**config.mk**
```make
export PLATFORM = ihp-sg13g2
export DESIGN_NAME = jtag_tap_ctrl_flat
export DESIGN_NICKNAME = d
export VERILOG_FILES = /design/src/rtl/jtag_pkg.sv /design/src/rtl/jtag_tap_ctrl_if.sv /design/src/rtl/jtag_tap_fsm.sv /design/src/rtl/jtag_tap_ctrl.sv /design/src/flat_wrapper.sv
export SDC_FILE = /design/constraint.sdc
export NUM_CORES = 1
export LEC_CHECK = 0
export BUFFER_PORTS_ARGS = -buffer_cell sg13g2_buf_1
export CAP_MARGIN = 5
export CORE_UTILIZATION = 45
export DETAILED_ROUTE_END_ITERATION = 10
export SLEW_MARGIN = 30
export SYNTH_ARGS = -nofsm -noshare
export SYNTH_HDL_FRONTEND = slang
export SYNTH_SLANG_ARGS = --single-unit
```
**constraint.sdc**
```tcl
create_clock -name TCK -period 1.3 [get_ports TCK]
set_clock_uncertainty 0.05 [all_clocks]
set_input_delay 0.065 -clock TCK [delete_from_list [all_inputs] [get_ports TCK]]
set_output_delay 0.065 -clock TCK [all_outputs]
set_load 0.01 [all_outputs]
```
**src/rtl/jtag_pkg.sv**
```systemverilog
`default_nettype none
// ============================================================================
// Module      : jtag_pkg
// Description : Shared types and constants for the JTAG TAP controller.
//               - tap_state_t : 16 TAP states with the IEEE 1149.1 encodings
//               - OP_*        : fixed instruction opcodes
//               - tap_next()  : TMS-driven next-state function
// Revision    : 1.0 - initial release
// ============================================================================
package jtag_pkg;

    typedef enum logic [3:0] {
        ST_EXIT2_DR   = 4'h0,
        ST_EXIT1_DR   = 4'h1,
        ST_SHIFT_DR   = 4'h2,
        ST_PAUSE_DR   = 4'h3,
        ST_SELECT_IR  = 4'h4,
        ST_UPDATE_DR  = 4'h5,
        ST_CAPTURE_DR = 4'h6,
        ST_SELECT_DR  = 4'h7,
        ST_EXIT2_IR   = 4'h8,
        ST_EXIT1_IR   = 4'h9,
        ST_SHIFT_IR   = 4'hA,
        ST_PAUSE_IR   = 4'hB,
        ST_RTI        = 4'hC,
        ST_UPDATE_IR  = 4'hD,
        ST_CAPTURE_IR = 4'hE,
        ST_TLR        = 4'hF
    } tap_state_t;

    localparam int OP_EXTEST = 0;
    localparam int OP_SAMPLE = 1;
    localparam int OP_IDCODE = 2;
    localparam int OP_USER0  = 3;
    localparam int IDCODE_W  = 32;

    function automatic tap_state_t tap_next(input tap_state_t s, input logic tms);
        tap_state_t n;
        case (s)
            ST_TLR:        n = tms ? ST_TLR       : ST_RTI;
            ST_RTI:        n = tms ? ST_SELECT_DR : ST_RTI;
            ST_SELECT_DR:  n = tms ? ST_SELECT_IR : ST_CAPTURE_DR;
            ST_CAPTURE_DR: n = tms ? ST_EXIT1_DR  : ST_SHIFT_DR;
            ST_SHIFT_DR:   n = tms ? ST_EXIT1_DR  : ST_SHIFT_DR;
            ST_EXIT1_DR:   n = tms ? ST_UPDATE_DR : ST_PAUSE_DR;
            ST_PAUSE_DR:   n = tms ? ST_EXIT2_DR  : ST_PAUSE_DR;
            ST_EXIT2_DR:   n = tms ? ST_UPDATE_DR : ST_SHIFT_DR;
            ST_UPDATE_DR:  n = tms ? ST_SELECT_DR : ST_RTI;
            ST_SELECT_IR:  n = tms ? ST_TLR       : ST_CAPTURE_IR;
            ST_CAPTURE_IR: n = tms ? ST_EXIT1_IR  : ST_SHIFT_IR;
            ST_SHIFT_IR:   n = tms ? ST_EXIT1_IR  : ST_SHIFT_IR;
            ST_EXIT1_IR:   n = tms ? ST_UPDATE_IR : ST_PAUSE_IR;
            ST_PAUSE_IR:   n = tms ? ST_EXIT2_IR  : ST_PAUSE_IR;
            ST_EXIT2_IR:   n = tms ? ST_UPDATE_IR : ST_SHIFT_IR;
            ST_UPDATE_IR:  n = tms ? ST_SELECT_DR : ST_RTI;
            default:       n = ST_TLR;
        endcase
        return n;
    endfunction

endpackage : jtag_pkg
`default_nettype wire

```
**src/rtl/jtag_tap_ctrl_if.sv**
```systemverilog
`default_nettype none
// ============================================================================
// Module      : jtag_tap_ctrl_if
// Description : Pin and scan-chain bundle of the TAP controller.
//               slave  : seen by the TAP (pins/chain outs in, strobes out)
//               master : seen by the pin driver / scan fabric
// Revision    : 1.0 - initial release
// ============================================================================
interface jtag_tap_ctrl_if #(
    parameter int IR_W    = 4,
    parameter int N_CHAIN = 2
);
    logic                TMS;
    logic                TDI;
    logic                TDO;
    logic                tdo_en;
    logic                bsr_tdo;
    logic [N_CHAIN-1:0]  chain_tdo;
    logic [3:0]          tap_state;
    logic                capture_dr;
    logic                shift_dr;
    logic                update_dr;
    logic                bsr_sel;
    logic [N_CHAIN-1:0]  chain_sel;
    logic                extest_mode;
    logic [IR_W-1:0]     ir_q;

    modport slave (
        input  TMS, TDI, bsr_tdo, chain_tdo,
        output TDO, tdo_en, tap_state, capture_dr, shift_dr, update_dr,
               bsr_sel, chain_sel, extest_mode, ir_q
    );

    modport master (
        output TMS, TDI, bsr_tdo, chain_tdo,
        input  TDO, tdo_en, tap_state, capture_dr, shift_dr, update_dr,
               bsr_sel, chain_sel, extest_mode, ir_q
    );
endinterface : jtag_tap_ctrl_if
`default_nettype wire

```
**src/rtl/jtag_tap_fsm.sv**
```systemverilog
`default_nettype none
// ============================================================================
// Module      : jtag_tap_fsm
// Description : 16-state IEEE 1149.1 TAP state machine.
//   TCK     in  : clock, rising edge
//   TRST    in  : synchronous active-high reset -> Test-Logic-Reset
//   tms_i   in  : TAP mode select
//   state_o out : current TAP state
// Revision    : 1.0 - initial release
// ============================================================================
module jtag_tap_fsm
    import jtag_pkg::*;
(
    input  wire         TCK,
    input  wire         TRST,
    input  wire         tms_i,
    output tap_state_t  state_o
);

    tap_state_t state_q;
    tap_state_t state_d;

    always_ff @(posedge TCK) begin
        if (TRST) begin
            state_q <= ST_TLR;
        end else begin
            state_q <= state_d;
        end
    end

    always_comb begin
        state_d = state_q;
        state_d = tap_next(state_q, tms_i);
    end

    assign state_o = state_q;

endmodule : jtag_tap_fsm
`default_nettype wire

```
**src/rtl/jtag_tap_ctrl.sv**
```systemverilog
`default_nettype none
// ============================================================================
// Module      : jtag_tap_ctrl
// Description : Parametrised JTAG TAP controller: IR, bypass and IDCODE
//               registers, instruction decode and TDO multiplexer.
//   TCK  in  : clock, rising edge
//   TRST in  : synchronous active-high reset
//   jtag     : pins, BSR/user-chain serial outs, DR strobes, selects, ir_q
// Revision    : 1.0 - initial release
// ============================================================================
module jtag_tap_ctrl
    import jtag_pkg::*;
#(
    parameter int          IR_W       = 4,
    parameter int          N_CHAIN    = 2,
    parameter logic [31:0] IDCODE_VAL = 32'h1000_0001
)(
    input  wire                TCK,
    input  wire                TRST,
    jtag_tap_ctrl_if.slave     jtag
);

    localparam logic [IR_W-1:0] IR_EXTEST = IR_W'(OP_EXTEST);
    localparam logic [IR_W-1:0] IR_SAMPLE = IR_W'(OP_SAMPLE);
    localparam logic [IR_W-1:0] IR_IDCODE = IR_W'(OP_IDCODE);

    tap_state_t            state;

    logic [IR_W-1:0]       ir_sr_q,  ir_sr_d;
    logic [IR_W-1:0]       ir_act_q, ir_act_d;
    logic                  bypass_q, bypass_d;
    logic [IDCODE_W-1:0]   idcode_q, idcode_d;

    logic                  sel_extest;
    logic                  sel_sample;
    logic                  sel_idcode;
    logic                  sel_bsr;
    logic [N_CHAIN-1:0]    sel_chain;
    logic                  sel_bypass;
    logic                  dr_tdo;

    jtag_tap_fsm u_fsm (
        .TCK     (TCK),
        .TRST    (TRST),
        .tms_i   (jtag.TMS),
        .state_o (state)
    );

    // ---------------- instruction decode ----------------
    assign sel_extest = (ir_act_q == IR_EXTEST);
    assign sel_sample = (ir_act_q == IR_SAMPLE);
    assign sel_idcode = (ir_act_q == IR_IDCODE);
    assign sel_bsr    = sel_extest | sel_sample;

    for (genvar k = 0; k < N_CHAIN; k++) begin : g_chain_sel
        assign sel_chain[k] = (ir_act_q == IR_W'(OP_USER0 + k));
    end

    // All-ones and every unused code fall through to BYPASS.
    assign sel_bypass = ~(sel_bsr | sel_idcode | (|sel_chain));

    // ---------------- register next state ----------------
    always_comb begin
        ir_sr_d  = ir_sr_q;
        ir_act_d = ir_act_q;
        bypass_d = bypass_q;
        idcode_d = idcode_q;
        case (state)
            ST_TLR:        ir_act_d = IR_IDCODE;
            ST_CAPTURE_IR: ir_sr_d  = IR_W'(1);
            ST_SHIFT_IR:   ir_sr_d  = {jtag.TDI, ir_sr_q[IR_W-1:1]};
            ST_UPDATE_IR:  ir_act_d = ir_sr_q;
            ST_CAPTURE_DR: begin
                bypass_d = 1'b0;
                if (sel_idcode) idcode_d = IDCODE_VAL;
            end
            ST_SHIFT_DR: begin
                bypass_d = jtag.TDI;
                if (sel_idcode) idcode_d = {jtag.TDI, idcode_q[IDCODE_W-1:1]};
            end
            default: ;
        endcase
    end

    always_ff @(posedge TCK) begin
        if (TRST) begin
            ir_sr_q  <= '0;
            ir_act_q <= IR_IDCODE;
            bypass_q <= 1'b0;
            idcode_q <= '0;
        end else begin
            ir_sr_q  <= ir_sr_d;
            ir_act_q <= ir_act_d;
            bypass_q <= bypass_d;
            idcode_q <= idcode_d;
        end
    end

    // ---------------- TDO multiplexer ----------------
    // At most one sel_chain bit is set, so the AND-OR picks that chain.
    always_comb begin
        dr_tdo = 1'b0;
        if (sel_bsr)         dr_tdo = jtag.bsr_tdo;
        else if (sel_idcode) dr_tdo = idcode_q[0];
        else if (sel_bypass) dr_tdo = bypass_q;
        else                 dr_tdo = |(sel_chain & jtag.chain_tdo);
    end

    always_comb begin
        jtag.TDO = 1'b0;
        if (state == ST_SHIFT_IR)      jtag.TDO = ir_sr_q[0];
        else if (state == ST_SHIFT_DR) jtag.TDO = dr_tdo;
    end

    // ---------------- outputs ----------------
    assign jtag.tdo_en      = (state == ST_SHIFT_IR) | (state == ST_SHIFT_DR);
    assign jtag.tap_state   = state;
    assign jtag.capture_dr  = (state == ST_CAPTURE_DR);
    assign jtag.shift_dr    = (state == ST_SHIFT_DR);
    assign jtag.update_dr   = (state == ST_UPDATE_DR);
    assign jtag.bsr_sel     = sel_bsr;
    assign jtag.chain_sel   = sel_chain;
    assign jtag.extest_mode = sel_extest;
    assign jtag.ir_q        = ir_act_q;

endmodule : jtag_tap_ctrl
`default_nettype wire

```
**src/flat_wrapper.sv**
```systemverilog
// flat-port wrapper written by rule: the top's interface ports become plain ports
module jtag_tap_ctrl_flat import jtag_pkg::*;
#(
    parameter int          IR_W       = 4,
    parameter int          N_CHAIN    = 2,
    parameter logic [31:0] IDCODE_VAL = 32'h1000_0001
)
  (TCK, TRST, jtag_TMS, jtag_TDI, jtag_bsr_tdo, jtag_chain_tdo, jtag_TDO, jtag_tdo_en, jtag_tap_state, jtag_capture_dr, jtag_shift_dr, jtag_update_dr, jtag_bsr_sel, jtag_chain_sel, jtag_extest_mode, jtag_ir_q);
  jtag_tap_ctrl_if #(.IR_W(IR_W), .N_CHAIN(N_CHAIN)) jtag_i ();
  input  wire TCK;
  input  wire TRST;
  input wire logic [$bits(jtag_i.TMS)-1:0] jtag_TMS;
  input wire logic [$bits(jtag_i.TDI)-1:0] jtag_TDI;
  input wire logic [$bits(jtag_i.bsr_tdo)-1:0] jtag_bsr_tdo;
  input wire logic [$bits(jtag_i.chain_tdo)-1:0] jtag_chain_tdo;
  output wire logic [$bits(jtag_i.TDO)-1:0] jtag_TDO;
  output wire logic [$bits(jtag_i.tdo_en)-1:0] jtag_tdo_en;
  output wire logic [$bits(jtag_i.tap_state)-1:0] jtag_tap_state;
  output wire logic [$bits(jtag_i.capture_dr)-1:0] jtag_capture_dr;
  output wire logic [$bits(jtag_i.shift_dr)-1:0] jtag_shift_dr;
  output wire logic [$bits(jtag_i.update_dr)-1:0] jtag_update_dr;
  output wire logic [$bits(jtag_i.bsr_sel)-1:0] jtag_bsr_sel;
  output wire logic [$bits(jtag_i.chain_sel)-1:0] jtag_chain_sel;
  output wire logic [$bits(jtag_i.extest_mode)-1:0] jtag_extest_mode;
  output wire logic [$bits(jtag_i.ir_q)-1:0] jtag_ir_q;
  assign jtag_i.TMS = jtag_TMS;
  assign jtag_i.TDI = jtag_TDI;
  assign jtag_i.bsr_tdo = jtag_bsr_tdo;
  assign jtag_i.chain_tdo = jtag_chain_tdo;
  assign jtag_TDO = jtag_i.TDO;
  assign jtag_tdo_en = jtag_i.tdo_en;
  assign jtag_tap_state = jtag_i.tap_state;
  assign jtag_capture_dr = jtag_i.capture_dr;
  assign jtag_shift_dr = jtag_i.shift_dr;
  assign jtag_update_dr = jtag_i.update_dr;
  assign jtag_bsr_sel = jtag_i.bsr_sel;
  assign jtag_chain_sel = jtag_i.chain_sel;
  assign jtag_extest_mode = jtag_i.extest_mode;
  assign jtag_ir_q = jtag_i.ir_q;
  jtag_tap_ctrl #(.IR_W(IR_W), .N_CHAIN(N_CHAIN), .IDCODE_VAL(IDCODE_VAL)) u_core (.TCK(TCK), .TRST(TRST), .jtag(jtag_i));
endmodule
```
---- Yosys cells after proc, flatten, opt, wreduce, memory -nomap -nowiden ----
Index checks and enable logic that the tools add are counted.
cells by class
  bitwise gates (word level) .............. 5
  muxes and demuxes ....................... 24
  eq/ne operators ......................... 21
  reduce and logical (&&, ||, !) cells .... 11
operator list
  cell                                                              count
  32-bit 2-to-1 mux                                                 2
  32-bit one-hot mux with 2 select lines                            1
  4-bit one-hot mux with 12 select lines                            1
  4-bit == test (second input constant)                             8
  4-bit by 3-bit == test with 1-bit output (second input constant)  5
  4-bit by 2-bit == test with 1-bit output (second input constant)  4
  4-bit one-hot mux with 2 select lines                             2
  2-bit 2-to-1 mux                                                  6
  3-bit 2-to-1 mux                                                  4
  4-bit by 1-bit == test with 1-bit output (second input constant)  2
  4-bit zero test                                                   2
  2-bit OR reduction                                                4
  1-bit 2-to-1 mux                                                  6
  2-bit nonzero test                                                3
  4-bit 2-to-1 mux                                                  1
  2-bit by 1-bit != test with 1-bit output (second input constant)  2
  1-bit OR                                                          4
  3-bit AND reduction                                               1
  3-bit OR reduction                                                1
  2-bit AND                                                         1
  1-bit one-hot mux with 2 select lines                             1
word-level totals
  register bits after elaboration ......... 45
  logic and storage cells ................. 66

---- Longest topological paths before layout ----
Gate-level depths: netlist of the first run.
  word-level depth ........................ 9
  gate-level depth with buffers ........... 7
  mapped depth without buffers ............ 4

---- Modules after synthesis ----
From an unflattened synthesis of the first run, not the netlist that was laid out.
second synthesis, totals
  cells, all modules ...................... 251
  area total of the unflattened synthesis .. 4,165.9 sq um
modules (own cells, without submodules)
  module         instances  area an instance (sq um)  cells each  seq. area each (sq um)
  jtag_tap_ctrl  1          3,755.8                   224         2,008.5
  jtag_tap_fsm   1          410.1                     27          196.0

---- Worst setup path before layout of the first run ----
No wires, ideal clock.
  path type ............................... register to register
  start ................................... register u_core.u_fsm.state_q[1] (netlist: u_core.u_fsm.state_o[1])
  end ..................................... register u_core.idcode_q[12]
  data arrival time ....................... 0.908 ns
  setup slack ............................. 0.215 ns
  library setup time ...................... 0.126 ns
  cell stages (with the launch flop) ...... 8
  path buffers ............................ 3
  data required time ...................... 1.124 ns
  clock period less this slack ............ 1.085 ns
  cell sequence ........................... dfrbpq_1 -> buf_8 -> nor2b_2 -> and4_1 -> buf_8 -> buf_16 -> nand3_1 -> a21oi_1
on the way
  word-level cells in the longest chain between the ends .. 3
RTL lines
  element                                                                                               line                 source
  start: declaration                                                                                    jtag_tap_fsm.sv:20   tap_state_t state_q;
  start signal: assignment                                                                              jtag_tap_fsm.sv:27   state_q <= state_d;
  4-bit by 2-bit == test with 1-bit output or 4-bit by 3-bit == test with 1-bit output (tied branches)  jtag_tap_ctrl.sv:68  case (state)
  2-bit by 1-bit != test with 1-bit output (no line) or 2-bit nonzero test (tied branches)              --
  3-bit AND reduction (no line)                                                                         --
  end signal: assignment                                                                                jtag_tap_ctrl.sv:95  idcode_q <= idcode_d;
  end: declaration                                                                                      jtag_tap_ctrl.sv:32  logic [IDCODE_W-1:0] idcode_q, idcode_d;
Several ways; a longest one is shown, not always the timed one.
A chain may end at the register's enable or synchronous reset.

---- Worst setup path after layout of the first run ----
  start ................................... register u_core.ir_act_q[2] (netlist: u_core.jtag.ir_q[2])
  end ..................................... register u_core.idcode_q[13]
on the way
  word-level cells in the longest chain between the ends .. 3
RTL lines
  element                                             line                 source
  start: declaration                                  jtag_tap_ctrl.sv:30  logic [IR_W-1:0] ir_act_q, ir_act_d;
  start signal: assignment                            jtag_tap_ctrl.sv:93  ir_act_q <= ir_act_d;
  4-bit by 2-bit == test with 1-bit output *          jtag_tap_ctrl.sv:52  assign sel_idcode = (ir_act_q == IR_IDCODE);
  2-bit by 1-bit != test with 1-bit output (no line)  --
  3-bit AND reduction (no line) *                     --
Every way passes the cells marked *; elsewhere a longest branch is shown, timed or not.

==> flow_summary.toml, run 1 <==
[placed_design]
dpl.hpwl_um = 4950
io_buffers = 23
place_area_um2 = 4520
place.gp.congestion = 0.474
placed_cells = 324

[clocking]
htreeDepth = 3
cts.sink_count = 45
cts_tree = "done"
ctsHoldBuffers = 0
cts_buffer_depth = 2
insertion_delay_ns = 0.23
root_buffer = "buf_4"
path_clk_slew_ns = 0.05
cts_made_buffers = 9

[worst_setup_path]
cp_slowest_cell = "and4_1"
worstPathArrival_ns = 1.23
crit_path_cell_trace = "nor3_2 -> and4_1 -> buf_2 -> buf_2 -> nand3_1 -> a21oi_1"
critPathKind = "reg2reg"
start_kind = "flop"
cp-end-kind = "flop"
max_stage_delay_ns = 0.20
critPathBufInv = 2
cp_common_cell = "buf_2"
worst_ep_required_time_ns = 1.35
cp_max_fo = 8
crit_family = "simple AND/OR/NAND/NOR gates"

[floorplan]
initial_core_util_pct = 46.2
coreArea_um2 = 9070
core.rowCount = 25
die_x_um = 131
dieArea_um2 = 17300
boundaryPins = 24
nWellTaps = 0
dieHeight_um = 131

[grt]
overflow = 0
grt_max_degree = 9
grt_pass1_vias = 1891
grt_usage_pct = 5.57
antenna_found_initial = 0
grt_first_pass_wirelength_um = 11000

[sta]
fmax_mhz = 845
setup_tns_ns = 0
finalCriticalPeriod_ns = 1.18
hold-worst-slack_ns = 0.0572
setup_viol = 0
rsz0062_at_grt = "false"
final_hold_viol_count = 0
drv_fanout = 0
maxSlewViolCount = 0
worstMarginPinSlew_ns = 0.205
max_slew_margin_pct = 91.8
timing.final.crit_share_pct = 91.0

[cells_and_area]
diodes = 0
nets = 342
final_common_cell = "buf_1"
fillers = 537
fin_area_um2 = 4670
fin_cells = 336
drive_above_1_share_pct = 6.55
layout_common_cells = "buf_1 (46), dfrbpq_1 (45), tiehi (45)"
syn_to_final_growth_pct = 11.5

[logic_synthesis]
ys_seq_elements = 45
synth_top_area_share_pct = 52.6
ys_types = 30
synth_area_per_cell_um2 = 17.1
synth_area_leaders = "dfrbpq_1 (53%), a21oi_1 (8.9%), nand3_1 (8.4%), nand2_1 (7.3%), buf_8 (4.5%)"
yosys.area.top_type = "dfrbpq_1"
synthesis.instances = 245
ys_warn_count = 1
synth_area_um2 = 4190
ys_seq_area_share_pct = 52.6

[route]
vias = 1824
detail-route-antenna-nets = 0
wl_metal2_um = 3460
drt_first_pass_iters = 4
wire_per_inst_um = 19.1
drtIter0Drc = 80
post-route-drc-count = 0
wirelength_um = 6430
wl_metal3_um = 2880
viasPerCell = 5.43
metal4_length_um = 93

[pwr]
p_leak_nw = 288
power.total_mw = 2.69
peakVddDrop_uv = 4100
p_per_area_nw_per_um2 = 576

[outcome]
status = "completed"

[flow_run]
maxCapViolCount = 0

[min_path]
hp-class = "in2reg"
-- flip-flops by register name, indices dropped and copies added, names as in the netlist --
name / count
u_core.ir_sr_q: 4
u_core.bypass_q: 1
u_core.idcode_q: 32
u_core.jtag.ir_q: 4
u_core.u_fsm.state_o: 4
-- what timing repair did --
item	in CTS	in global routing
endpoints found under the hold margin	0	0
gates resized for setup	0	1
setup buffers	0	0
endpoints found under the setup margin	0	8
-- worst reg2reg max path: stages (launching register included) --
cell and delay (ns):
dfrbpq_1 0.19, nor3_2 0.17, and4_1 0.20, buf_2 0.11
buf_2 0.13, nand3_1 0.10, a21oi_1 0.10
-- power by group --
group          internal [mW]  switching, mW  total [mW]
registers               1.88         0.0143        1.90
clock network          0.261          0.307       0.569
logic                 0.0754          0.147       0.222
-- synth_stat cells --
cell and n:
nor4_1 1, nor3_2 1, nand4_1 1, nand3_1 39
dlygate4sd1_1 2, buf_4 2, nor3_1 11, nand2_1 42
and4_1 1, and2_1 1, nor2b_1 3, o21ai_1 5
inv_2 1, nand2b_1 2, or3_1 1, a21oi_1 41
buf_1 5, buf_16 3, or2_1 2, dlygate4sd2_1 1
nor2_1 13, dfrbpq_1 45, a221oi_1 2, tiehi 1
a22oi_1 2, mux2_1 1, buf_8 8, inv_1 6
nor2b_2 1, and3_1 1
-- per-stage QoR --
stage                     setup WS, ns  utilization, %
after floorplan                  0.215               -
after global placement           0.173            49.8
after detailed placement         0.114            49.8
after CTS                       0.0896            51.5
after global routing           0.00254            51.5
final                            0.117            51.5
-- area by class of cell --
class / count / area, µm² / share of cell area (%)
sequential: 45 / 2200 / 47.2
multi-input combinational: 171 / 1500 / 32.2
timing repair buffer: 56 / 450 / 9.63
tie: 45 / 327 / 6.99
clock buffer: 9 / 131 / 2.80
inverter: 7 / 39.9 / 0.855
clock inverter: 3 / 16.3 / 0.350
-- worst paths after layout --
kind / to / startpoint / slack [ns] / cells after the start
max: u_core.idcode_q[13] / u_core.jtag.ir_q[2] / 0.12 / 6
min: u_core.u_fsm.state_o[0] / TRST / 0.06 / 3
min reg2reg: u_core.idcode_q[11] / u_core.idcode_q[11] / 0.24 / 2
max reg2reg: u_core.idcode_q[13] / u_core.jtag.ir_q[2] / 0.12 / 6
-- routing by layer --
layer	share of wire [%]	global-route usage [%]	up-vias
Metal5	0	0	-
Metal4	1.4	0	0
Metal3	45	8.57	17
Metal2	54	14.5	797
Metal1	-	-	1010
-- logic make-up (layout without fill, tap and decap cells) --
group / count (synthesis) / after routing / synth area share, %
simple gates: 120 / 120 / 24.3
compound gates: 50 / 50 / 11.2
flops: 45 / 45 / 52.6
buf+inv: 28 / 75 / 11.3
other cells: 1 / 45 / 0.173
mux: 1 / 1 / 0.433
No activity file was read; power rests on OpenSTA's default activity.
==> run 2: changes to the inputs <==
--- a/config.mk
+++ b/config.mk
@@ -9,6 +9,7 @@
 export CAP_MARGIN = 5
 export CORE_UTILIZATION = 45
 export DETAILED_ROUTE_END_ITERATION = 10
+export REMOVE_ABC_BUFFERS = 1
 export SLEW_MARGIN = 30
 export SYNTH_ARGS = -nofsm -noshare
 export SYNTH_HDL_FRONTEND = slang
==> flow_summary.toml, run 2 (same netlist as run 1, synthesis figures left out) <==
[sta]
maxSlewViolCount = 0
final_hold_viol_count = 0
finalCriticalPeriod_ns = 1.19
rsz0062_at_grt = "false"
fmax_mhz = 843
worstMarginPinSlew_ns = 0.188
max_slew_margin_pct = 92.5
timing.final.crit_share_pct = 91.2
drv_fanout = 0
setup_viol = 0

[grt]
grt_first_pass_wirelength_um = 11400
overflow = 0
grt_usage_pct = 5.74
antenna_found_initial = 0
grt_pass1_vias = 1989
grt_max_degree = 9

[cells_and_area]
syn_to_final_growth_pct = 12.7
fin_area_um2 = 4720
fillers = 545
diodes = 0
largest-register = "u_core.idcode_q"
drive_above_1_share_pct = 5.92
fin_cells = 338
largest_register_ffs = 32
final_common_cell = "buf_1"
layout_common_cells = "buf_1 (51), dfrbpq_1 (45), tiehi (45)"
nets = 344

[worst_setup_path]
start_kind = "flop"
cp_max_fo = 6
crit_end = "jtag_TDO"
worstPathArrival_ns = 1.07
critPathKind = "reg2out"
cp-end-kind = "output pin"
startpoint = "u_core.jtag.ir_q[0]"
r2r_start = "u_core.u_fsm.state_o[1]"
rrSetupSlack_ns = 0.16
reg2reg_depth = 5
r2r_end = "u_core.idcode_q[4]"
worst_ep_required_time_ns = 1.19

[route]
drtIter0Drc = 79
vias = 1851
wirelength_um = 6650
wl_metal3_um = 2990
wl_metal2_um = 3640
metal4_length_um = 16
viasPerCell = 5.48
detail-route-antenna-nets = 0
drt_first_pass_iters = 4
post-route-drc-count = 0
wire_per_inst_um = 19.7

[placed_design]
place.gp.congestion = 0.488
io_buffers = 23
place_area_um2 = 4570
dpl.hpwl_um = 5070
placed_cells = 326

[floorplan]
dieHeight_um = 131
coreArea_um2 = 9070
initial_core_util_pct = 46.2
dieArea_um2 = 17300
nWellTaps = 0
core.rowCount = 25
boundaryPins = 24
die_x_um = 131

[clocking]
htreeDepth = 3
root_buffer = "buf_4"
path_clk_slew_ns = 0.05
cts_tree = "done"
cts_made_buffers = 9
cts.sink_count = 45
insertion_delay_ns = 0.23
cts_buffer_depth = 2

[min_path]
hp-class = "in2reg"

[pwr]
peakVddDrop_uv = 2960
p_per_area_nw_per_um2 = 569
p_leak_nw = 286

[outcome]
status = "completed"

[flow_run]
maxCapViolCount = 0
run 2: cell count changes in the layout (fill, tap and decap cells not counted):
| cell | delta |
|---|---|
| buf_1 | +5 |
| and4_1 | -1 |
| buf_4 | -1 |
| buf_2 | -5 |
| buf_8 | +3 |
| and4_2 | +1 |
run 2: power by group:
group	internal, mW	switching (mW)	total (mW)
registers	1.88	0.0153	1.90
logic	0.0766	0.152	0.228
clock network	0.261	0.297	0.558
run 2: worst max-delay path: stages, from the launching register on:
cell	delay, ns
dfrbpq_1	0.19
buf_1	0.12
nor2_1	0.09
mux2_1	0.18
a22oi_1	0.09
a21oi_1	0.08
buf_1	0.10
run 2: cell type report:
| cell class | instances | area (µm²) | share of cell area, % |
|---|---|---|---|
| inverter | 7 | 39.9 | 0.846 |
| timing repair buffer | 58 | 497 | 10.5 |
| multi-input combinational | 171 | 1500 | 31.9 |
| tie | 45 | 327 | 6.92 |
| clock buffer | 9 | 131 | 2.77 |
| sequential | 45 | 2200 | 46.7 |
| clock inverter | 3 | 16.3 | 0.346 |
run 2: worst min-delay path by stage:
stage / endpoint / cells after the start / from
3_5_place_dp: u_core.idcode_q[23] / 2 / u_core.idcode_q[23]
3_3_place_gp: u_core.idcode_q[1] / 2 / u_core.idcode_q[1]
5_1_grt: u_core.idcode_q[17] / 2 / TRST
4_1_cts: u_core.idcode_q[19] / 2 / TRST
6_report: u_core.idcode_q[19] / 2 / TRST
2_1_floorplan: u_core.bypass_q / 1 / TRST
run 2: repair_timing:
| item | in CTS | in global routing |
|---|---|---|
| resized for setup | 0 | 1 |
| hold endpoints to repair | 0 | 0 |
| hold buffers | 0 | 0 |
| setup buffers | 0 | 0 |
| endpoints found under the setup margin | 0 | 12 |
run 2: through the flow:
step           hold WS, ns  setup TNS [ns]  setup WS, ns  total power [mW]  util, %
2_1_floorplan       0.0677          -10.78        -0.384              2.04        -
3_3_place_gp         0.229               0         0.125              2.15     50.4
3_5_place_dp         0.235               0         0.113              2.15     50.4
4_1_cts             0.0313               0        0.0894              2.71     52.0
5_1_grt             0.0419               0        0.0202              2.79     52.0
6_report            0.0298               0         0.114              2.69     52.0
run 2: layer usage:
metal   track usage (%)  up-vias  part of all wire (%)
Metal1                -     1013                     -
Metal3             9.12        8                    45
Metal5                0        -                     0
Metal4                0        0                  0.24
Metal2             14.5      830                    55
==> run 3: changes to the inputs <==
==> constraint.sdc (replaced) <==
create_clock -name TCK -period 1.4 [get_ports TCK]
set_clock_uncertainty 0.05 [all_clocks]
set_input_delay 0.07 -clock TCK [delete_from_list [all_inputs] [get_ports TCK]]
set_output_delay 0.07 -clock TCK [all_outputs]
set_load 0.01 [all_outputs]
==> flow_summary.toml, run 3 (same netlist as run 1, synthesis figures left out) <==
[floorplan]
die_x_um = 131
coreArea_um2 = 9070
boundaryPins = 24
initial_core_util_pct = 46.2
core.rowCount = 25
dieArea_um2 = 17300
dieHeight_um = 131
nWellTaps = 0

[pwr]
swShare_pct = 17.3
p_comb_share_pct = 8.2
switchingPower_mw = 0.432
internal_power_mw = 2.06
peakVddDrop_uv = 4790
seq_power_share_pct = 70.8
p_per_area_nw_per_um2 = 538
clockPowerShare_pct = 21.0
p_leak_nw = 285

[worst_setup_path]
rrSetupSlack_ns = 0.17
cp_max_fo = 8
crit_cells = 6
crit_family = "simple AND/OR/NAND/NOR gates"
worstPathArrival_ns = 1.13
worst_ep_required_time_ns = 1.28
r2r_end = "u_core.idcode_q[26]"
cp-end-kind = "output pin"
critPathKind = "reg2out"
reg2reg_depth = 5
max_stage_delay_ns = 0.20
crit_path_cell_trace = "buf_1 -> nand2b_2 -> nor2_1 -> o21ai_1 -> a21oi_1 -> buf_1"
start_kind = "flop"
critPathBufInv = 2
startpoint = "u_core.u_fsm.state_o[0]"
cp_common_cell = "buf_1"
cp_slowest_cell = "dfrbpq_1"
r2r_start = "u_core.jtag.ir_q[3]"

[sta]
max_slew_margin_pct = 92.8
timing.final.crit_share_pct = 89.1
hold-worst-slack_ns = 0.0222
setup_tns_ns = 0
worstMarginPinSlew_ns = 0.180
fmax_mhz = 802
rsz0062_at_grt = "false"
setup_viol = 0
postLayoutSetupSlackWorst_ns = 0.153
final_hold_viol_count = 0
drv_fanout = 0
maxSlewViolCount = 0
finalCriticalPeriod_ns = 1.25

[route]
wirelength_um = 6290
drt_first_pass_iters = 4
post-route-drc-count = 0
vias = 1843
drtIter0Drc = 136
detail-route-antenna-nets = 0
viasPerCell = 5.53
wire_per_inst_um = 18.9

[placed_design]
io_buffers = 23
place_area_um2 = 4480
place.gp.congestion = 0.495
post-place-ws_ns = 0.170
dpl.hpwl_um = 4920

[cells_and_area]
fin_area_um2 = 4630
multi_input_area_um2 = 1510
fin_util_pct = 51.0
nets = 339
layout_common_cells = "buf_1 (51), dfrbpq_1 (45), tiehi (45)"
fillers = 561
drive_above_1_share_pct = 4.50
syn_to_final_growth_pct = 10.5
largest_register_ffs = 32
diodes = 0
largest-register = "u_core.idcode_q"
seqCellArea_um2 = 2200
final_common_cell = "buf_1"

[clocking]
path_clk_slew_ns = 0.05
cts_buffer_depth = 2
htreeDepth = 3
insertion_delay_ns = 0.23
cts_made_buffers = 9
cts_tree = "done"
root_buffer = "buf_4"
cts.sink_count = 45

[grt]
overflow = 0
grt_usage_pct = 5.42
antenna_found_initial = 0
grt_max_degree = 9
grt_first_pass_wirelength_um = 10700
grt_pass1_vias = 1909

[min_path]
hp-class = "in2reg"
worst_hold_path.endpoint = "u_core.idcode_q[3]"
holdPathStages = 2
worstHoldStart = "TRST"

[outcome]
status = "completed"

[flow_run]
maxCapViolCount = 0
run 3: cell count changes in the layout (fill, tap and decap cells not counted), sizes merged:
cell,delta
buf,-5
run 3: worst register-to-register path: cells and delay by family (launching register included):
family | cells | stage delay, ns
DFF | 1 | 0.24
and+or+nand+nor | 3 | 0.53
buffers and inverters | 1 | 0.18
AOI/OAI and AO/OA | 1 | 0.10
run 3: metal layers:
layer   global-route usage [%]  wire, µm  vias to the layer above  share of wire [%]
Metal3                    8.73      2970                       21                 47
Metal4                       0        94                        0                1.5
Metal2                    13.6      3230                      815                 51
Metal1                       -         -                     1007                  -
Metal5                       0         0                        -                  0
run 3: how the worst max path moves through the flow:
stage                     endpoint  slack (ns)
3_5_place_dp   u_core.idcode_q[26]        0.17
6_report                  jtag_TDO        0.15
4_1_cts                   jtag_TDO        0.12
5_1_grt                   jtag_TDO        0.03
3_3_place_gp   u_core.idcode_q[22]        0.22
2_1_floorplan   u_core.idcode_q[0]       -0.28
run 3: what timing repair did:
action / in CTS / in global routing
setup endpoints to repair: 0 / 1
gates resized for setup: 0 / 1
hold buffers: 0 / 0
setup buffers: 0 / 0
run 3: metrics by stage:
stage,power [mW],cells
final,2.49,333
after CTS,2.51,333
after floorplan,1.89,268
after detailed placement,1.99,321
after global placement,1.99,321
after global routing,2.59,333
run 3: area by class of cell:
cell class                      instances  share of cell area (%)
Sequential cell                        45                    47.6
Multi-Input combinational cell        171                    32.6
Timing Repair Buffer                   53                    8.70
Tie cell                               45                    7.06
Clock buffer                            9                    2.82
Inverter                                7                   0.862
Clock inverter                          3                   0.353
run 3: power groups by stage:
stage | Clock (mW) | Sequential [mW] | Combinational [mW]
after floorplan | 0 | 1.80 | 0.0969
after global placement | 0 | 1.78 | 0.202
after detailed placement | 0 | 1.78 | 0.202
after CTS | 0.542 | 1.76 | 0.203
after global routing | 0.590 | 1.76 | 0.233
final | 0.523 | 1.76 | 0.204
